This run uses the IHP SG13G2 PDK with a modified .lib file. The gates' delay, capacitance and power values were changed, so the results differ from those of the original IHP SG13G2. The other PDK files (.lef, .gds, wire RC) are unchanged.

===== src/rtl/qdrop_pkg.sv =====
// qdrop_pkg: shared definitions for the qdrop block.
//   EOT_SUB / EOT_ALL   end-of-transaction codes carried in the top two bits of a word
//   qdrop_mode_t        SKIP (still discarding leading sub-transactions) or PASS
//   QDROP_WORD_T(W)     packed {eot[1:0], data[W-1:0]} word layout
//   ends_sub/ends_outer helpers to decode an eot field
`ifndef QDROP_PKG_SV
`define QDROP_PKG_SV

// Width-parameterised word layout; a macro because a package typedef cannot
// depend on a module parameter.
`define QDROP_WORD_T(W) struct packed { logic [1:0] eot; logic [(W)-1:0] data; }

package qdrop_pkg;

    localparam logic [1:0] EOT_SUB = 2'b01;
    localparam logic [1:0] EOT_ALL = 2'b11;

    typedef enum logic {
        SKIP = 1'b0,
        PASS = 1'b1
    } qdrop_mode_t;

    function automatic logic ends_sub(input logic [1:0] eot);
        return (eot & EOT_SUB) == EOT_SUB;
    endfunction

    function automatic logic ends_outer(input logic [1:0] eot);
        return eot == EOT_ALL;
    endfunction

endpackage

`endif


===== src/rtl/qdrop_oreg.sv =====
// qdrop_oreg: single-entry valid/ready output register.
//   clk, rst     clock, synchronous active-high reset
//   load         capture load_data this cycle
//   load_data    word to capture
//   drain        downstream ready
//   space        register can accept a load this cycle (empty or draining)
//   valid, data  registered output word
module qdrop_oreg #(
    parameter int W = 10
) (
    input  logic         clk,
    input  logic         rst,
    input  logic         load,
    input  logic [W-1:0] load_data,
    input  logic         drain,
    output logic         space,
    output logic         valid,
    output logic [W-1:0] data
);

    logic         valid_reg;
    logic [W-1:0] data_reg;

    // A load wins over a drain so a word leaving and a word arriving in the
    // same cycle keeps the register full.
    always_ff @(posedge clk) begin
        if (rst) begin
            valid_reg <= 1'b0;
        end else if (load) begin
            valid_reg <= 1'b1;
        end else if (drain) begin
            valid_reg <= 1'b0;
        end
    end

    always_ff @(posedge clk) begin
        if (load) begin
            data_reg <= load_data;
        end
    end

    assign space = !valid_reg || drain;
    assign valid = valid_reg;
    assign data  = data_reg;

endmodule


===== src/rtl/qdrop.sv =====
// qdrop: drops the first cfg_data sub-transactions of every outer transaction of a
// 2-level queue and forwards the rest unchanged through a registered output.
//   clk, rst                          clock, synchronous active-high reset
//   cfg_valid, cfg_ready, cfg_data    drop count N; acknowledged with the outer terminator
//   din_valid, din_ready, din_data    input queue {eot[1:0], data}
//   dout_valid, dout_ready, dout_data output queue {eot[1:0], data}
module qdrop
    import qdrop_pkg::*;
#(
    parameter int W_DATA = 8,
    parameter int W_CFG  = 4
) (
    input  logic              clk,
    input  logic              rst,
    input  logic              cfg_valid,
    output logic              cfg_ready,
    input  logic [W_CFG-1:0]  cfg_data,
    input  logic              din_valid,
    output logic              din_ready,
    input  logic [W_DATA+1:0] din_data,
    output logic              dout_valid,
    input  logic              dout_ready,
    output logic [W_DATA+1:0] dout_data
);

    typedef `QDROP_WORD_T(W_DATA) word_t;

    word_t             din_word;
    qdrop_mode_t       mode;
    logic [W_CFG-1:0]  cnt_reg;
    logic              drop;
    logic              terminator;
    logic              xfer;
    logic              load;
    logic              oreg_space;

    assign din_word = din_data;

    // A word is discarded only while still skipping and only if it is not an
    // outer terminator, so the consumer always sees the end of every outer
    // transaction. Discarded words never touch the output register, which is
    // why their acceptance ignores dout_ready.
    always_comb begin
        mode       = (cnt_reg != cfg_data) ? SKIP : PASS;
        terminator = ends_outer(din_word.eot);
        drop       = (mode == SKIP) && !din_word.eot[1];
        din_ready  = 1'b0;
        if (!rst && cfg_valid) begin
            din_ready = drop ? 1'b1 : oreg_space;
        end
        xfer      = din_valid && din_ready;
        load      = xfer && !drop;
        cfg_ready = xfer && terminator;
    end

    // Counts dropped sub-transactions; it only advances in SKIP so it stops at
    // cfg_data and cannot wrap. The terminator clears it for the next config.
    always_ff @(posedge clk) begin
        if (rst) begin
            cnt_reg <= '0;
        end else if (xfer && terminator) begin
            cnt_reg <= '0;
        end else if (xfer && drop && ends_sub(din_word.eot)) begin
            cnt_reg <= cnt_reg + 1'b1;
        end
    end

    qdrop_oreg #(
        .W(W_DATA + 2)
    ) u_oreg (
        .clk       (clk),
        .rst       (rst),
        .load      (load),
        .load_data (din_word),
        .drain     (dout_ready),
        .space     (oreg_space),
        .valid     (dout_valid),
        .data      (dout_data)
    );

endmodule


===== config.mk =====
export PLATFORM = ihp-sg13g2
export DESIGN_NAME = qdrop
export DESIGN_NICKNAME = d
export VERILOG_FILES = /design/src/rtl/qdrop_pkg.sv /design/src/rtl/qdrop_oreg.sv /design/src/rtl/qdrop.sv
export SDC_FILE = /design/constraint.sdc
export NUM_CORES = 1
export LEC_CHECK = 0
export BUFFER_PORTS_ARGS = -buffer_cell sg13g2_buf_1
export CORE_AREA = 18 18 81 84
export CTS_CLUSTER_DIAMETER = 200
export CTS_CLUSTER_SIZE = 5
export DETAILED_ROUTE_END_ITERATION = 8
export DIE_AREA = 0 0 99 102
export LIB_FILES = /design/modified/sg13g2_stdcell_typ_1p20V_25C.lib
export PLACE_DENSITY = 0.68
export SLEW_MARGIN = 10
export SYNTH_ARGS = -nofsm -noshare
export SYNTH_HDL_FRONTEND = slang
export SYNTH_HIERARCHICAL = 1
export SYNTH_SLANG_ARGS = --single-unit
export TNS_END_PERCENT = 100

===== constraint.sdc =====
create_clock -name clk -period 1.9 [get_ports clk]
set_input_delay 0.095 -clock clk [delete_from_list [all_inputs] [get_ports clk]]
set_output_delay 0.095 -clock clk [all_outputs]
set_load 0.005 [all_outputs]

===== ihp-sg13g2_excerpts/config.mk =====
# From ihp-sg13g2/config.mk (excerpt)
# A value set with ?= is a default, which the design's own settings replace.
export DONT_USE_CELLS += \
sg13g2_lgcp_1 \
sg13g2_sighold \
sg13g2_slgcp_1 \
sg13g2_dfrbp_2
export IO_PLACER_V ?= Metal2
export IO_PLACER_H ?= Metal3
export MIN_ROUTING_LAYER    ?= Metal2
export MAX_ROUTING_LAYER    ?= Metal5

===== ihp-sg13g2_excerpts/tech.lef =====
# From ihp-sg13g2/lef/sg13g2_tech.lef (excerpt)
LAYER Metal2
  TYPE ROUTING ;
  DIRECTION VERTICAL ;
  PITCH 0.48 ;
  WIDTH 0.20 ;
END Metal2
LAYER Metal3
  TYPE ROUTING ;
  DIRECTION HORIZONTAL ;
  PITCH 0.42 ;
  WIDTH 0.20 ;
END Metal3
LAYER Metal4
  TYPE ROUTING ;
  DIRECTION VERTICAL ;
  PITCH 0.48 ;
  WIDTH 0.20 ;
END Metal4
LAYER Metal5
  TYPE ROUTING ;
  DIRECTION HORIZONTAL ;
  PITCH 0.42 ;
  WIDTH 0.20 ;
END Metal5
# From ihp-sg13g2/lef/sg13g2_stdcell.lef (excerpt)
SITE CoreSite
  CLASS CORE ;
  SIZE 0.48 BY 3.78 ;
END CoreSite

===== ihp-sg13g2_excerpts/setRC.tcl =====
# From ihp-sg13g2/setRC.tcl (excerpt)
# Resistance in kohm and capacitance in pF, per um of wire. Final timing uses extracted values instead.
set_layer_rc -layer Metal2 -resistance 2.53519E-03 -capacitance 1.69121E-04
set_layer_rc -layer Metal3 -resistance 1.54329E-03 -capacitance 1.82832E-04
set_layer_rc -layer Metal4 -resistance 6.31424E-04 -capacitance 1.66454E-04
set_layer_rc -layer Metal5 -resistance 6.84051E-04 -capacitance 8.57431E-05
set_wire_rc -signal -resistance 2.07259E-03 -capacitance 1.73072E-04
set_wire_rc -clock -resistance 2.48603E-03 -capacitance 1.44812E-04

===== ihp-sg13g2_excerpts/modified/cells.lib =====
/* modified .lib: these are not the original PDK's values */
/* Excerpt of the modified library that the flow read. It holds, for a selection of cell families,
   the type with the most instances after synthesis (run 1). Some cells of the worst setup path
   after synthesis (run 1) are included. Delay tables are given for some arcs of that path, cut to
   the rows and columns near its slews and loads. Where several tables fit an arc's edges, the
   slowest sets its delay; tables that set no delay on this path are left out. The other tables are
   samples, cut to their first index points. Everything else is left out. */
/* /design/modified/sg13g2_stdcell_typ_1p20V_25C.lib (modified) */
library (sg13g2_stdcell_typ_1p20V_25C) {
  delay_model : table_lookup;
  capacitive_load_unit (1,pf);
  leakage_power_unit : "1pW";
  time_unit : "1ns";
  voltage_unit : "1V";
  input_threshold_pct_fall : 50;
  input_threshold_pct_rise : 50;
  nom_voltage : 1.2;
  output_threshold_pct_fall : 50;
  output_threshold_pct_rise : 50;
  slew_lower_threshold_pct_fall : 20;
  slew_lower_threshold_pct_rise : 20;
  slew_upper_threshold_pct_fall : 80;
  slew_upper_threshold_pct_rise : 80;
  power_lut_template (POWER_7x7ds1) {
    variable_1 : input_transition_time;
    variable_2 : total_output_net_capacitance;
  }
  lu_table_template (TIMING_DELAY_7x7ds1) {
    variable_1 : input_net_transition;
    variable_2 : total_output_net_capacitance;
  }
  power_lut_template (passive_POWER_7x1ds1) {
    variable_1 : input_transition_time;
  }
  cell (sg13g2_a21oi_2) {
    area : 14.5152;
    cell_leakage_power : 297.63;
    pin (Y) {
      direction : "output";
      function : "!((A1*A2)+B1)";
      timing () {
        related_pin : "A1";
        timing_sense : negative_unate;
        timing_type : combinational;
        cell_rise (TIMING_DELAY_7x7ds1) {
          index_1 ("0.0186, 0.0966, 0.174");
          index_2 ("0.001, 0.0468, 0.078");
          values ( \
            "0.0328707, 0.13746, 0.207132", \
            "0.0518194, 0.162388, 0.232413", \
            "0.0617845, 0.183276, 0.254182" \
          );
        }
      }
    }
    pin (A1) {
      direction : "input";
      capacitance : 0.00546426;
    }
    pin (A2) {
      direction : "input";
      capacitance : 0.00571546;
    }
    pin (B1) {
      direction : "input";
      capacitance : 0.0053017;
    }
  }
  cell (sg13g2_and2_1) {
    area : 9.072;
    cell_leakage_power : 180.269;
    pin (X) {
      direction : "output";
      function : "(A*B)";
      timing () {
        related_pin : "A";
        timing_sense : positive_unate;
        timing_type : combinational;
        cell_rise (TIMING_DELAY_7x7ds1) {
          index_1 ("0.0186, 0.0966");
          index_2 ("0.001, 0.0234");
          values ( \
            "0.0556899, 0.113469", \
            "0.0827292, 0.141326" \
          );
        }
      }
    }
    pin (A) {
      direction : "input";
      capacitance : 0.00241543;
    }
    pin (B) {
      direction : "input";
      capacitance : 0.00240931;
    }
  }
  cell (sg13g2_buf_8) {
    area : 23.5872;
    cell_leakage_power : 879.716;
    pin (X) {
      direction : "output";
      function : "A";
      timing () {
        related_pin : "A";
        timing_sense : positive_unate;
        timing_type : combinational;
        cell_rise (TIMING_DELAY_7x7ds1) {
          index_1 ("0.0966, 0.174");
          index_2 ("0.001, 0.1872");
          values ( \
            "0.0627646, 0.112356", \
            "0.0792449, 0.130152" \
          );
        }
      }
    }
    pin (A) {
      direction : "input";
      capacitance : 0.00985065;
    }
  }
  cell (sg13g2_dfrbpq_1) {
    area : 48.9888;
    cell_leakage_power : 490.095;
    pin (Q) {
      direction : "output";
      function : "IQ";
      timing () {
        related_pin : "CLK";
        timing_sense : non_unate;
        timing_type : rising_edge;
        cell_fall (TIMING_DELAY_7x7ds1) {
          index_1 ("0.0186, 0.0966");
          index_2 ("0.001, 0.0234");
          values ( \
            "0.111085, 0.150565", \
            "0.138164, 0.177734" \
          );
        }
      }
    }
    pin (CLK) {
      direction : "input";
      capacitance : 0.0025758;
      internal_power () {
        rise_power (passive_POWER_7x1ds1) {
          index_1 ("0.0186, 0.0966");
          values ( \
            "0.0161283, 0.0155643" \
          );
        }
      }
    }
    pin (D) {
      direction : "input";
      capacitance : 0.00132025;
    }
    pin (RESET_B) {
      direction : "input";
      capacitance : 0.00473059;
    }
    ff (IQ,IQN) {
      clear : "RESET_B'";
      clocked_on : "CLK";
      next_state : "D";
    }
  }
  cell (sg13g2_inv_1) {
    area : 5.4432;
    cell_leakage_power : 81.9042;
    pin (Y) {
      direction : "output";
      function : "!(A)";
      timing () {
        related_pin : "A";
        timing_sense : negative_unate;
        timing_type : combinational;
        cell_rise (TIMING_DELAY_7x7ds1) {
          index_1 ("0.0186, 0.0966");
          index_2 ("0.001, 0.0234");
          values ( \
            "0.0156292, 0.0645216", \
            "0.0302734, 0.096808" \
          );
        }
      }
    }
    pin (A) {
      direction : "input";
      capacitance : 0.00321154;
    }
  }
  cell (sg13g2_mux2_1) {
    area : 18.144;
    cell_leakage_power : 381.825;
    pin (X) {
      direction : "output";
      function : "(!S*A0)+(S*A1)";
      timing () {
        related_pin : "S";
        timing_sense : negative_unate;
        timing_type : combinational;
        when : "(A0 * !A1)";
        cell_fall (TIMING_DELAY_7x7ds1) {
          index_1 ("0.0186, 0.0966");
          index_2 ("0.001, 0.0234");
          values ( \
            "0.0776199, 0.114623", \
            "0.0963155, 0.133278" \
          );
        }
      }
      internal_power () {
        related_pin : "S";
        rise_power (POWER_7x7ds1) {
          index_1 ("0.0186, 0.0966, 0.174");
          index_2 ("0.001, 0.0234");
          values ( \
            "0.00707988, 0.00737675", \
            "0.00700864, 0.00729045", \
            "0.0069843, 0.00721089" \
          );
        }
      }
    }
    pin (A0) {
      direction : "input";
      capacitance : 0.00308641;
    }
    pin (A1) {
      direction : "input";
      capacitance : 0.00320192;
    }
    pin (S) {
      direction : "input";
      capacitance : 0.00560584;
    }
  }
  cell (sg13g2_nand2_1) {
    area : 7.2576;
    cell_leakage_power : 96.6823;
    pin (Y) {
      direction : "output";
      function : "!(A*B)";
      timing () {
        related_pin : "A";
        timing_sense : negative_unate;
        timing_type : combinational;
        cell_rise (TIMING_DELAY_7x7ds1) {
          index_1 ("0.0186, 0.0966, 0.174");
          index_2 ("0.001, 0.0234");
          values ( \
            "0.0211277, 0.0807801", \
            "0.0406462, 0.120447", \
            "0.0503867, 0.151876" \
          );
        }
      }
    }
    pin (A) {
      direction : "input";
      capacitance : 0.00303023;
    }
    pin (B) {
      direction : "input";
      capacitance : 0.00312703;
    }
  }
  cell (sg13g2_nor2_1) {
    area : 7.2576;
    pin (Y) {
      direction : "output";
      function : "!(A+B)";
      timing () {
        related_pin : "B";
        timing_sense : negative_unate;
        timing_type : combinational;
        cell_fall (TIMING_DELAY_7x7ds1) {
          index_1 ("0.0966, 0.174");
          index_2 ("0.001, 0.0234");
          values ( \
            "0.02419, 0.0670774", \
            "0.0305444, 0.0863279" \
          );
        }
      }
    }
    pin (A) {
      direction : "input";
      capacitance : 0.00343597;
    }
    pin (B) {
      direction : "input";
      capacitance : 0.00329854;
    }
  }
  cell (sg13g2_nor3_1) {
    area : 9.072;
    cell_leakage_power : 159.741;
    pin (Y) {
      direction : "output";
      function : "!(A+B+C)";
      timing () {
        related_pin : "B";
        timing_sense : negative_unate;
        timing_type : combinational;
        cell_rise (TIMING_DELAY_7x7ds1) {
          index_1 ("0.0186, 0.0966");
          index_2 ("0.001, 0.0234");
          values ( \
            "0.0399441, 0.151292", \
            "0.0540304, 0.167381" \
          );
        }
      }
    }
    pin (A) {
      direction : "input";
      capacitance : 0.00340241;
    }
    pin (B) {
      direction : "input";
      capacitance : 0.00341515;
    }
    pin (C) {
      direction : "input";
      capacitance : 0.0032756;
    }
  }
  cell (sg13g2_nor4_1) {
    area : 10.8864;
    pin (Y) {
      direction : "output";
      function : "!(A+B+C+D)";
      timing () {
        related_pin : "B";
        timing_sense : negative_unate;
        timing_type : combinational;
        cell_rise (TIMING_DELAY_7x7ds1) {
          index_1 ("0.0186, 0.0966");
          index_2 ("0.001, 0.0234, 0.039");
          values ( \
            "0.0621449, 0.211577, 0.314192", \
            "0.0761796, 0.2263, 0.329251" \
          );
        }
      }
    }
    pin (A) {
      direction : "input";
      capacitance : 0.00337503;
    }
    pin (B) {
      direction : "input";
      capacitance : 0.00339339;
    }
    pin (C) {
      direction : "input";
      capacitance : 0.00335873;
    }
    pin (D) {
      direction : "input";
      capacitance : 0.00320083;
    }
  }
  cell (sg13g2_o21ai_1) {
    area : 9.072;
    cell_leakage_power : 122.841;
    pin (Y) {
      direction : "output";
      function : "!((A1+A2)*B1)";
      timing () {
        related_pin : "A1";
        timing_sense : negative_unate;
        timing_type : combinational;
        cell_rise (TIMING_DELAY_7x7ds1) {
          index_1 ("0.0186, 0.0966, 0.174");
          index_2 ("0.001, 0.0234, 0.039");
          values ( \
            "0.035426, 0.118522, 0.175422", \
            "0.0505346, 0.135697, 0.192746", \
            "0.0603585, 0.150395, 0.207653" \
          );
        }
      }
    }
    pin (A1) {
      direction : "input";
      capacitance : 0.00323669;
    }
    pin (A2) {
      direction : "input";
      capacitance : 0.00320698;
    }
    pin (B1) {
      direction : "input";
      capacitance : 0.00308124;
    }
  }
  cell (sg13g2_or3_2) {
    area : 14.5152;
    cell_leakage_power : 231.724;
    pin (X) {
      direction : "output";
      function : "(A+B+C)";
      timing () {
        related_pin : "A";
        timing_sense : positive_unate;
        timing_type : combinational;
        cell_rise (TIMING_DELAY_7x7ds1) {
          index_1 ("0.0186, 0.0966");
          index_2 ("0.001, 0.0468");
          values ( \
            "0.0387237, 0.0770255", \
            "0.0614874, 0.100157" \
          );
        }
      }
    }
    pin (A) {
      direction : "input";
      capacitance : 0.00292183;
    }
    pin (B) {
      direction : "input";
      capacitance : 0.00284934;
    }
    pin (C) {
      direction : "input";
      capacitance : 0.00270828;
    }
  }
  cell (sg13g2_tiehi) {
    area : 7.2576;
    cell_leakage_power : 91.1638;
    pin (L_HI) {
      direction : "output";
      function : "1";
    }
  }
  cell (sg13g2_xor2_1) {
    area : 14.5152;
    cell_leakage_power : 214.388;
    pin (X) {
      direction : "output";
      function : "(A^B)";
      timing () {
        related_pin : "A";
        timing_sense : positive_unate;
        timing_type : combinational;
        when : "!B";
        cell_fall (TIMING_DELAY_7x7ds1) {
          index_1 ("0.0186, 0.0966");
          index_2 ("0.001, 0.0234, 0.039");
          values ( \
            "0.056977, 0.0969735, 0.119993", \
            "0.0757783, 0.116434, 0.139567" \
          );
        }
      }
      internal_power () {
        related_pin : "B";
        rise_power (POWER_7x7ds1) {
          index_1 ("0.0186, 0.0966, 0.174");
          index_2 ("0.001, 0.0234, 0.039");
          values ( \
            "0.00942537, 0.00887, 0.00858288", \
            "0.00850104, 0.0084274, 0.00824189", \
            "0.00829459, 0.00832268, 0.00818653" \
          );
        }
      }
    }
    pin (A) {
      direction : "input";
      capacitance : 0.0052282;
    }
    pin (B) {
      direction : "input";
      capacitance : 0.00467341;
    }
  }
}

(results with the modified .lib)
Cells and area after synthesis (run 1), for the excerpt's cell types
{ "synth_cells_by_type": {"columns": ["cell", "n", "total_area_um2"], "rows": [
  ["dfrbpq_1", 15, 734.8],
  ["mux2_1", 13, 235.9],
  ["nand2_1", 5, 36.3],
  ["inv_1", 5, 27.2],
  ["xor2_1", 4, 58.1],
  ["nor3_1", 4, 36.3],
  ["and2_1", 3, 27.2],
  ["a21oi_2", 2, 29.0],
  ["nor4_1", 2, 21.8],
  ["o21ai_1", 2, 18.1],
  ["nor2_1", 2, 14.5],
  ["tiehi", 2, 14.5],
  ["buf_8", 1, 23.6],
  ["or3_2", 1, 14.5],
  ["types not in the excerpt (5)", 9, 127.0],
  ["total", 70, 1418.9]
]} }

Worst setup path after synthesis (run 1), arc by arc
No wires, ideal clock.
{ "synth_path_start": {"path_kind": "register to register", "launch_clock_arrival_ns": 0.0000} }
{ "synth_arcs": {"columns": ["cell", "arc", "edges", "in_slew_ns", "load_cap_pF", "cell_delay_ns"], "rows": [
  ["dfrbpq_1", "CLK -> Q", "rise -> fall", 0.0000, 0.0138, 0.1272],
  ["xor2_1", "A -> X", "fall -> fall", 0.0369, 0.0131, 0.0831],
  ["nor4_1", "B -> Y", "fall -> rise", 0.0625, 0.0068, 0.1086],
  ["nor2_1", "B -> Y", "rise -> fall", 0.0988, 0.0034, 0.0290],
  ["nor3_1", "B -> Y", "fall -> rise", 0.0189, 0.0133, 0.1011],
  ["buf_8", "A -> X", "rise -> rise", 0.1141, 0.0566, 0.0814],
  ["mux2_1", "S -> X", "rise -> fall", 0.0301, 0.0013, 0.0809]
]} }
{ "synth_path_end": {"t_arrival_ns": 0.6113, "t_required_ns": 1.8160, "slack_ns": 1.2046} }

(results with the modified .lib)
==> results of run 1 <==
==> critical path: stages, from the launching register on <==
cell,delay (ps)
dfrbpq_1,160
xor2_1,90
nor4_1,120
nor2_1,30
nor3_1,140
buf_1,180
mux2_1,120
==> per-layer routing <==
metal   vias up  routed length, um  track usage (%)
Metal1      334                  -                -
Metal2      257               1401            9.685
Metal3       10               1197            6.355
Metal4        0                 42                0
Metal5        -                  0                0
==> worst max path at each step <==
stage	end	start	slack (ps)	cells after the start
after floorplan	u_oreg/data[0]$_DFFE_PP_	cnt_reg[1]$_SDFFE_PP0P_	1200	6
after global placement	u_oreg/data[5]$_DFFE_PP_	cnt_reg[1]$_SDFFE_PP0P_	1020	6
after detailed placement	u_oreg/data[5]$_DFFE_PP_	cnt_reg[1]$_SDFFE_PP0P_	980	6
after CTS	u_oreg/data[5]$_DFFE_PP_	cnt_reg[1]$_SDFFE_PP0P_	960	6
after global routing	u_oreg/data[5]$_DFFE_PP_	cnt_reg[1]$_SDFFE_PP0P_	890	6
final	u_oreg/data[5]$_DFFE_PP_	cnt_reg[1]$_SDFFE_PP0P_	960	6
==> power by group <==
part / switching, W / internal (W) / total (W)
Combinational: 0.0000401 / 0.0000509 / 0.0000910
Clock: 0.0000717 / 0.0000698 / 0.000142
Sequential: 0.0000160 / 0.000714 / 0.000730
==> stage by stage <==
stage | instance area, um^2 | std cells | power, W
finish | 1774 | 120 | 0.0009627
global route | 1774 | 120 | 0.001002
global placement | 1722 | 114 | 0.0008249
detailed placement | 1722 | 114 | 0.0008282
CTS | 1774 | 120 | 0.0009701
floorplan | 1513 | 83 | 0.0007751
==> Yosys cell counts (all sizes together) <==
library cell	number
and4	1
inv	5
mux2	13
xor2	4
or3	2
nor3	4
nand2	5
buf	1
nor2b	3
nor4	4
tiehi	2
a21oi	2
o21ai	2
and2	3
nand2b	2
nor2	2
dfrbpq	15
==> layout make-up <==
type	count	area share (%)
repair buffers	32	13.09
multi-input cells	47	34.87
tie cells	15	6.135
flip-flops and latches	15	41.41
clock buffers	6	2.965
inverters	5	1.534
==> logic make-up (layout without fill, tap and decap cells) <==
logic type             Yosys count  count (layout)  share of synthesized area, %
AND/OR/NAND/NOR                 26              26                         19.57
buffers and inverters            6              43                         3.581
flip-flops                      15              15                         51.79
AO/OA/AOI/OAI                    4               4                         3.325
XOR/XNOR                         4               4                         4.092
multiplexers                    13              13                         16.62
other                            2              15                         1.023
==> layout by cell type (no fill, tap or decap), types with 4 or more instances in the layout <==
| master | n |
|---|---|
| nand2_1 | 5 |
| mux2_1 | 13 |
| buf_1 | 33 |
| tiehi | 15 |
| buf_2 | 5 |
| xor2_1 | 4 |
| inv_1 | 5 |
| nor3_1 | 4 |
| dfrbpq_1 | 15 |
==> results.sh, run 1 <==
export IMPL_numCtsBuffers=5
export IMPL_syn_avg_cell_area_um2=20.27
export IMPL_drc=0
export IMPL_seqCellArea_um2=734.8
export IMPL_cp_end_kind="register"
export IMPL_htree_levels=2
export IMPL_die_w_um=99
export IMPL_fin_crit_sh_pct=49.28
export IMPL_drive_gt1_share_pct=10.00
export IMPL_ys_warn_count=4
export IMPL_status="finished, final reports clean"
export IMPL_r2r_end="u_oreg/data[5]$_DFFE_PP_"
export IMPL_min_period_ps=936.3
export IMPL_relSlewSlack_pct=93.27
export IMPL_core_area_um2=4010
export IMPL_cts_root_buf="buf_2"
export IMPL_worstPathArrival_ps=970
export IMPL_vdd_drop_max_mv=1.786
export IMPL_synth_cells=70
export IMPL_min_path_type="input pin to register"
export IMPL_num_rows=17
export IMPL_grt_pass1_wl_um=4161
export IMPL_hold_viol_final=0
export IMPL_cts_setup_buffers=0
export IMPL_synth_cell_types=19
export IMPL_clock_sinks=15
export IMPL_power_density_nw_per_um2=542.5
export IMPL_vias=601
export IMPL_skew_ps=5.698
export IMPL_grt_usage_pct=3.932
export IMPL_n_antenna_cell=0
export IMPL_drt_iter0_drc=33
export IMPL_min_delay_start="rst"
export IMPL_p_leak_nw=221.1
export IMPL_holdWs_ps=87.65
export IMPL_path_class="register to register"
export IMPL_clock_path_buffers=2
export IMPL_min_to="u_oreg/valid$_SDFFE_PP0P_"
export IMPL_worst_ep_required_time_ps=1930
export IMPL_portBuffers=31
export IMPL_multi_input_comb_area_um2=618.7
export IMPL_grt_max_degree=9
export IMPL_drv_fanout=0
export IMPL_reg2reg_depth=6
export IMPL_place_congestion=0.4726
export IMPL_first_pass_iters=4
export IMPL_grt_pass1_vias=643
export IMPL_ys_seq_elements=15
export IMPL_die_y_um=102
export IMPL_start_util_pct=35.38
export IMPL_setup_tns_ps=0
export IMPL_hold_depth=2
export IMPL_rsz0062_at_grt="no"
export IMPL_areaGrowthSynthToFinish_pct=25.06
export IMPL_synth_top_area_cell="dfrbpq_1"
export IMPL_fmax_mhz=1068
export IMPL_setup_viol_count_final=0
export IMPL_r2r_slack_ps=960
export IMPL_hold_buffers=0
export IMPL_cts_resized=0
export IMPL_io_pins=32
export IMPL_finalNetCount=140
export IMPL_seq_area_frac_synth_pct=51.79
export IMPL_die_area_um2=10100
export IMPL_wl_um=2641
export IMPL_clock_latency_ps=120
export IMPL_fillers=252
export IMPL_cts_clk_slew_worst_paths_ps=40
export IMPL_wl_per_cell_um=22.01
export IMPL_report_final_slew_viol_count=0
export IMPL_n_tap_cell=0
export IMPL_crit_fanout=8
export IMPL_cts_tree="built"
export IMPL_antenna_found_initial=0
export IMPL_tightest_slew_ps=168.7
export IMPL_pre_cts_ws_ps=975.7
export IMPL_grt_overflow_total=0
export IMPL_r2r_start="cnt_reg[1]$_SDFFE_PP0P_"
export IMPL_largest_reg_flops=10
export IMPL_utilization_pct=44.25
export IMPL_vias_per_cell=5.008
export IMPL_drtAntennaViolNets=0
export IMPL_dp_hpwl_um=2202
export IMPL_maxCapViolCount=0
export IMPL_synth_area_um2=1419
export IMPL_synthTopCellsByArea="dfrbpq_1, mux2_1, xor2_1"
export IMPL_cp_start_kind="register"
export IMPL_worst_slack_ps=963.7
export IMPL_yosysTopAreaCellShare_pct=51.79
Power figures use the tool's default switching activity.
==> run 2: changes to the inputs <==
--- a/config.mk
+++ b/config.mk
@@ -12,7 +12,7 @@
 export DETAILED_ROUTE_END_ITERATION = 8
 export DIE_AREA = 0 0 99 102
 export LIB_FILES = /design/modified/sg13g2_stdcell_typ_1p20V_25C.lib
-export PLACE_DENSITY = 0.68
+export PLACE_DENSITY = 0.7
 export SLEW_MARGIN = 10
 export SYNTH_ARGS = -nofsm -noshare
 export SYNTH_HDL_FRONTEND = slang
==> constraint.sdc (replaced) <==
create_clock -name clk -period 0.8 [get_ports clk]
set_input_delay 0.04 -clock clk [delete_from_list [all_inputs] [get_ports clk]]
set_output_delay 0.04 -clock clk [all_outputs]
set_load 0.005 [all_outputs]
(results with the modified .lib)
==> run 2 against run 1 <==
Effect of this change:
- critical path depth unchanged
- highest routed layer unchanged
- global-route usage increased by 0.052 points
- worst setup slack got worse by 900 ps
- die area unchanged
- clock power increased by 140%
- clock-buffer cell count unchanged
- clock skew decreased by 2.3 ps
- total power increased by 140%
- via count increased by 1.5%
- fmax increased by 28%
==> results.sh, run 2 (synthesis gave the netlist of run 1 again) <==
export IMPL_status="finished, final reports clean"
export IMPL_clock_sinks=15
export IMPL_worst_ep_required_time_ps=840
export IMPL_placedCellCount=116
export IMPL_clock_path_buffers=2
export IMPL_drt_iter0_drc=21
export IMPL_place_congestion=0.4704
export IMPL_power_density_nw_per_um2=1262
export IMPL_vias_per_cell=5.000
export IMPL_fmax_mhz=1363
export IMPL_drc=0
export IMPL_n_tap_cell=0
export IMPL_maxCapViolCount=0
export IMPL_grt_pass1_wl_um=4204
export IMPL_drtAntennaViolNets=0
export IMPL_core_area_um2=4010
export IMPL_utilization_pct=45.20
export IMPL_start_util_pct=35.38
export IMPL_switching_power_w=0.0003008
export IMPL_areaGrowthSynthToFinish_pct=27.75
export IMPL_worstPathArrival_ps=770
export IMPL_pre_cts_ws_ps=15.59
export IMPL_total_power_w=0.002288
export IMPL_rsz0062_at_grt="no"
export IMPL_antenna_found_initial=0
export IMPL_cp_end_kind="register"
export IMPL_final_cell_mix="buf_1, dfrbpq_1, tiehi"
export IMPL_seq_power_share_pct=75.7
export IMPL_n_antenna_cell=0
export IMPL_grt_max_degree=9
export IMPL_crit_buf_inv=1
export IMPL_report_final_slew_viol_count=0
export IMPL_swShare_pct=13.15
export IMPL_crit_fanout=8
export IMPL_die_y_um=102
export IMPL_first_pass_iters=4
export IMPL_largest_reg_flops=10
export IMPL_p_int_w=0.001987
export IMPL_relSlewSlack_pct=94.54
export IMPL_skew_ps=3.359
export IMPL_fin_crit_sh_pct=91.70
export IMPL_drv_fanout=0
export IMPL_vias=610
export IMPL_vdd_drop_max_mv=4.364
export IMPL_min_path_type="input pin to register"
export IMPL_cts_clk_slew_worst_paths_ps=30
export IMPL_slowest_delay_ps=160
export IMPL_grt_overflow_total=0
export IMPL_hold_viol_final=0
export IMPL_setup_viol_count_final=0
export IMPL_grt_pass1_vias=668
export IMPL_cp_cell_sequence="xor2_1, nor4_1, nor2_1, nor3_2, buf_8, mux2_1"
export IMPL_path_class="register to register"
export IMPL_dp_hpwl_um=2138
export IMPL_path_delay_family="simple AND/OR/NAND/NOR gates"
export IMPL_tightest_slew_ps=137.0
export IMPL_wl_per_cell_um=21.20
export IMPL_min_period_ps=733.6
export IMPL_num_rows=17
export IMPL_worst_slack_ps=66.40
export IMPL_io_pins=32
export IMPL_numCtsBuffers=5
export IMPL_grt_usage_pct=3.984
export IMPL_clock_latency_ps=120
export IMPL_power_frac_clock_pct=14.7
export IMPL_die_area_um2=10100
export IMPL_hold_buffers=0
export IMPL_wl_um=2586
export IMPL_cts_setup_buffers=0
export IMPL_cts_root_buf="buf_2"
export IMPL_cts_tree="built"
export IMPL_layout_commonest_cell="buf_1"
export IMPL_p_leak_nw=219.3
export IMPL_drive_gt1_share_pct=11.48
export IMPL_htree_levels=2
export IMPL_pwr_share_comb_pct=9.6
export IMPL_die_w_um=99
export IMPL_slowest_stage="dfrbpq_1"
export IMPL_finalNetCount=142
export IMPL_stdcell_count=122
export IMPL_portBuffers=31
export IMPL_cp_start_kind="register"
export IMPL_setup_tns_ps=0
run 2: cell types whose count changed in the layout (fill, tap and decap cells not counted):
| cell | previous run | this run |
|---|---|---|
| nor3_1 | 4 | 3 |
| buf_1 | 33 | 34 |
| buf_8 | 0 | 1 |
| nor3_2 | 0 | 1 |
run 2: through the flow:
step	hold slack [ps]	area (um^2)
floorplan	76.23	1513
global placement	144.0	1753
detailed placement	147.4	1753
CTS	20.47	1805
global route	15.61	1813
finish	28.75	1813
run 2: final cells by class:
class / count / area, um^2
repair buffers: 34 / 263.1
clock buffers: 6 / 52.62
flip-flops and latches: 15 / 734.8
inverters: 5 / 27.22
fillers: 249 / 2197
multi-input cells: 47 / 626.0
tie cells: 15 / 108.9
run 2: worst reg2reg max path, delay by kind of cell (launching register included):
kind          cells  stage delay [ps]
mux               1               80
flops             1              160
xor+xnor          1               80
buf+inv           1               70
simple gates      3              250
run 2: power groups by stage:
stage / Clock [W] / Sequential, W / Combinational (W)
after floorplan: 0 / 0.00174 / 0.0000964
after detailed placement: 0 / 0.00175 / 0.000219
after global routing: 0.000387 / 0.00174 / 0.000245
after CTS: 0.000354 / 0.00173 / 0.000222
final: 0.000336 / 0.00173 / 0.000219
after global placement: 0 / 0.00175 / 0.000217
run 2: final timing paths:
path / startpoint / end / slack [ps] / depth (start not counted)
min reg2reg: u_oreg/data[1]$_DFFE_PP_ / u_oreg/data[1]$_DFFE_PP_ / 210 / 1
max reg2reg: cnt_reg[1]$_SDFFE_PP0P_ / u_oreg/data[7]$_DFFE_PP_ / 70 / 6
min: rst / u_oreg/valid$_SDFFE_PP0P_ / 30 / 2
max: cnt_reg[1]$_SDFFE_PP0P_ / u_oreg/data[7]$_DFFE_PP_ / 70 / 6
run 2: routing by layer:
| layer | wire [um] | vias to the layer above | track usage (%) |
|---|---|---|---|
| Metal3 | 1285 | 7 | 6.652 |
| Metal2 | 1275 | 265 | 9.544 |
| Metal1 | - | 338 | - |
| Metal4 | 26 | 0 | 0 |
| Metal5 | 0 | - | 0 |
run 2: what timing repair did:
item / CTS / global route
hold endpoints to repair: 0 / 0
setup endpoints to repair: 0 / 10
resized for setup: 0 / 1
==> run 3: changes to the inputs <==
--- a/config.mk
+++ b/config.mk
@@ -12,7 +12,7 @@
 export DETAILED_ROUTE_END_ITERATION = 8
 export DIE_AREA = 0 0 99 102
 export LIB_FILES = /design/modified/sg13g2_stdcell_typ_1p20V_25C.lib
-export PLACE_DENSITY = 0.7
+export PLACE_DENSITY = 0.68
 export SLEW_MARGIN = 10
 export SYNTH_ARGS = -nofsm -noshare
 export SYNTH_HDL_FRONTEND = slang
==> constraint.sdc (replaced) <==
create_clock -name clk -period 0.9 [get_ports clk]
set_input_delay 0.045 -clock clk [delete_from_list [all_inputs] [get_ports clk]]
set_output_delay 0.045 -clock clk [all_outputs]
set_load 0.005 [all_outputs]
(results with the modified .lib)
==> run 3 against run 2 <==
Effect of this change:
- critical path depth unchanged
- global-route usage did not move
- fmax is 11% lower
- routed wire length is 1.5% higher
- non-clock buffer count down 1
- sequential power shrank 11%
- clock-buffer cell count unchanged
- worst hold slack improved by 2.8 ps
- cell count shrank 0.82%
- first-iteration DRC count up 38%
- critical endpoint is now u_oreg/data[3]$_DFFE_PP_
- largest cell class unchanged
- highest routed layer unchanged
==> results.sh, run 3 (synthesis gave the netlist of run 1 again) <==
export IMPL_p_int_w=0.001764
export IMPL_cts_resized=0
export IMPL_htree_levels=2
export IMPL_core_area_um2=4010
export IMPL_fin_crit_sh_pct=91.36
export IMPL_swShare_pct=12.76
export IMPL_clock_latency_ps=120
export IMPL_crit_fanout=8
export IMPL_setup_tns_ps=0
export IMPL_cts_root_buf="buf_2"
export IMPL_pwr_share_comb_pct=9.4
export IMPL_stdcell_count=121
export IMPL_setup_viol_count_final=0
export IMPL_cts_tree="built"
export IMPL_slowest_delay_ps=160
export IMPL_clock_sinks=15
export IMPL_power_density_nw_per_um2=1134
export IMPL_die_w_um=99
export IMPL_drv_fanout=0
export IMPL_grt_max_degree=9
export IMPL_n_tap_cell=0
export IMPL_portBuffers=31
export IMPL_drtAntennaViolNets=0
export IMPL_skew_ps=3.802
export IMPL_cts_clk_slew_worst_paths_ps=30
export IMPL_path_class="register to register"
export IMPL_maxCapViolCount=0
export IMPL_n_antenna_cell=0
export IMPL_drive_gt1_share_pct=10.74
export IMPL_p_leak_nw=223.2
export IMPL_drc=0
export IMPL_fmax_mhz=1216
export IMPL_worst_ep_required_time_ps=930
export IMPL_cp_cell_sequence="xor2_1, nor4_1, nor2_1, nor3_1, buf_2, mux2_1"
export IMPL_total_power_w=0.002022
export IMPL_grt_overflow_total=0
export IMPL_slowest_stage="dfrbpq_1"
export IMPL_num_rows=17
export IMPL_vias_per_cell=4.942
export IMPL_cp_start_kind="register"
export IMPL_dp_hpwl_um=2196
export IMPL_die_y_um=102
export IMPL_rsz0062_at_grt="no"
export IMPL_grt_usage_pct=3.984
export IMPL_min_period_ps=822.2
export IMPL_wl_per_cell_um=21.69
export IMPL_start_util_pct=35.38
export IMPL_crit_buf_inv=1
export IMPL_seq_power_share_pct=76.2
export IMPL_hold_buffers=0
export IMPL_cts_setup_buffers=0
export IMPL_worstPathArrival_ps=850
export IMPL_power_frac_clock_pct=14.4
export IMPL_final_cell_mix="buf_1, dfrbpq_1, tiehi"
export IMPL_relSlewSlack_pct=94.40
export IMPL_report_final_slew_viol_count=0
export IMPL_status="finished, final reports clean"
export IMPL_numCtsBuffers=5
export IMPL_vdd_drop_max_mv=4.862
export IMPL_place_congestion=0.4718
export IMPL_hold_viol_final=0
export IMPL_layout_commonest_cell="buf_1"
export IMPL_wl_um=2624
export IMPL_io_pins=32
export IMPL_cp_end_kind="register"
export IMPL_fillers=241
export IMPL_first_pass_iters=4
export IMPL_finalNetCount=141
export IMPL_min_path_type="input pin to register"
export IMPL_antenna_found_initial=0
export IMPL_grt_pass1_vias=659
export IMPL_vias=598
export IMPL_die_area_um2=10100
export IMPL_grt_pass1_wl_um=4176
export IMPL_placedCellCount=115
export IMPL_tightest_slew_ps=140.3
export IMPL_switching_power_w=0.0002579
export IMPL_largest_reg_flops=10
export IMPL_areaGrowthSynthToFinish_pct=25.70
export IMPL_drt_iter0_drc=29
export IMPL_path_delay_family="simple AND/OR/NAND/NOR gates"
export IMPL_clock_path_buffers=2
run 3: cell count changes in the layout (fill, tap and decap cells not counted):
cell and delta:
buf_8 -1, nor3_2 -1, buf_2 +1, nor3_1 +1, buf_1 -1
run 3: worst paths after layout:
path,cells past startpoint,end,slack (ps),start
worst max-delay path,6,u_oreg/data[3]$_DFFE_PP_,80,cnt_reg[1]$_SDFFE_PP0P_
worst max register to register,6,u_oreg/data[3]$_DFFE_PP_,80,cnt_reg[1]$_SDFFE_PP0P_
worst min-delay path,2,u_oreg/valid$_SDFFE_PP0P_,30,rst
worst min register to register,1,u_oreg/data[0]$_DFFE_PP_,210,u_oreg/data[0]$_DFFE_PP_
run 3: area by class of cell:
| cell class | count | area [um^2] | area share [%] |
|---|---|---|---|
| clock buffer | 6 | 52.62 | 2.950 |
| multi-input combinational | 47 | 618.7 | 34.69 |
| sequential | 15 | 734.8 | 41.20 |
| tie | 15 | 108.9 | 6.104 |
| inverter | 5 | 27.22 | 1.526 |
| timing repair buffer | 33 | 241.3 | 13.53 |
run 3: power groups by stage:
stage                     logic (W)  registers [W]  clock network [W]
after floorplan           0.0000857        0.00155                  0
after global placement     0.000191        0.00155                  0
after detailed placement   0.000193        0.00155                  0
after CTS                  0.000194        0.00154           0.000304
after global routing       0.000212        0.00155           0.000346
final                      0.000190        0.00154           0.000291
run 3: metal layers:
layer | vias to the layer above | wire length, um | track usage, %
Metal1 | 338 | - | -
Metal2 | 256 | 1386 | 9.732
Metal3 | 4 | 1198 | 6.503
Metal4 | 0 | 39 | 0
Metal5 | - | 0 | 0
run 3: per-stage QoR:
stage | hold WS, ps | worst slack (ps) | instance area, um^2 | util [%]
3_3_place_gp | 147.9 | 120.6 | 1731 | 43.17
3_5_place_dp | 153.0 | 103.6 | 1731 | 43.17
4_1_cts | 24.14 | 87.62 | 1784 | 44.48
6_report | 31.56 | 77.76 | 1784 | 44.48
5_1_grt | 14.17 | 14.30 | 1784 | 44.48
2_1_floorplan | 81.23 | 204.6 | 1513 | -
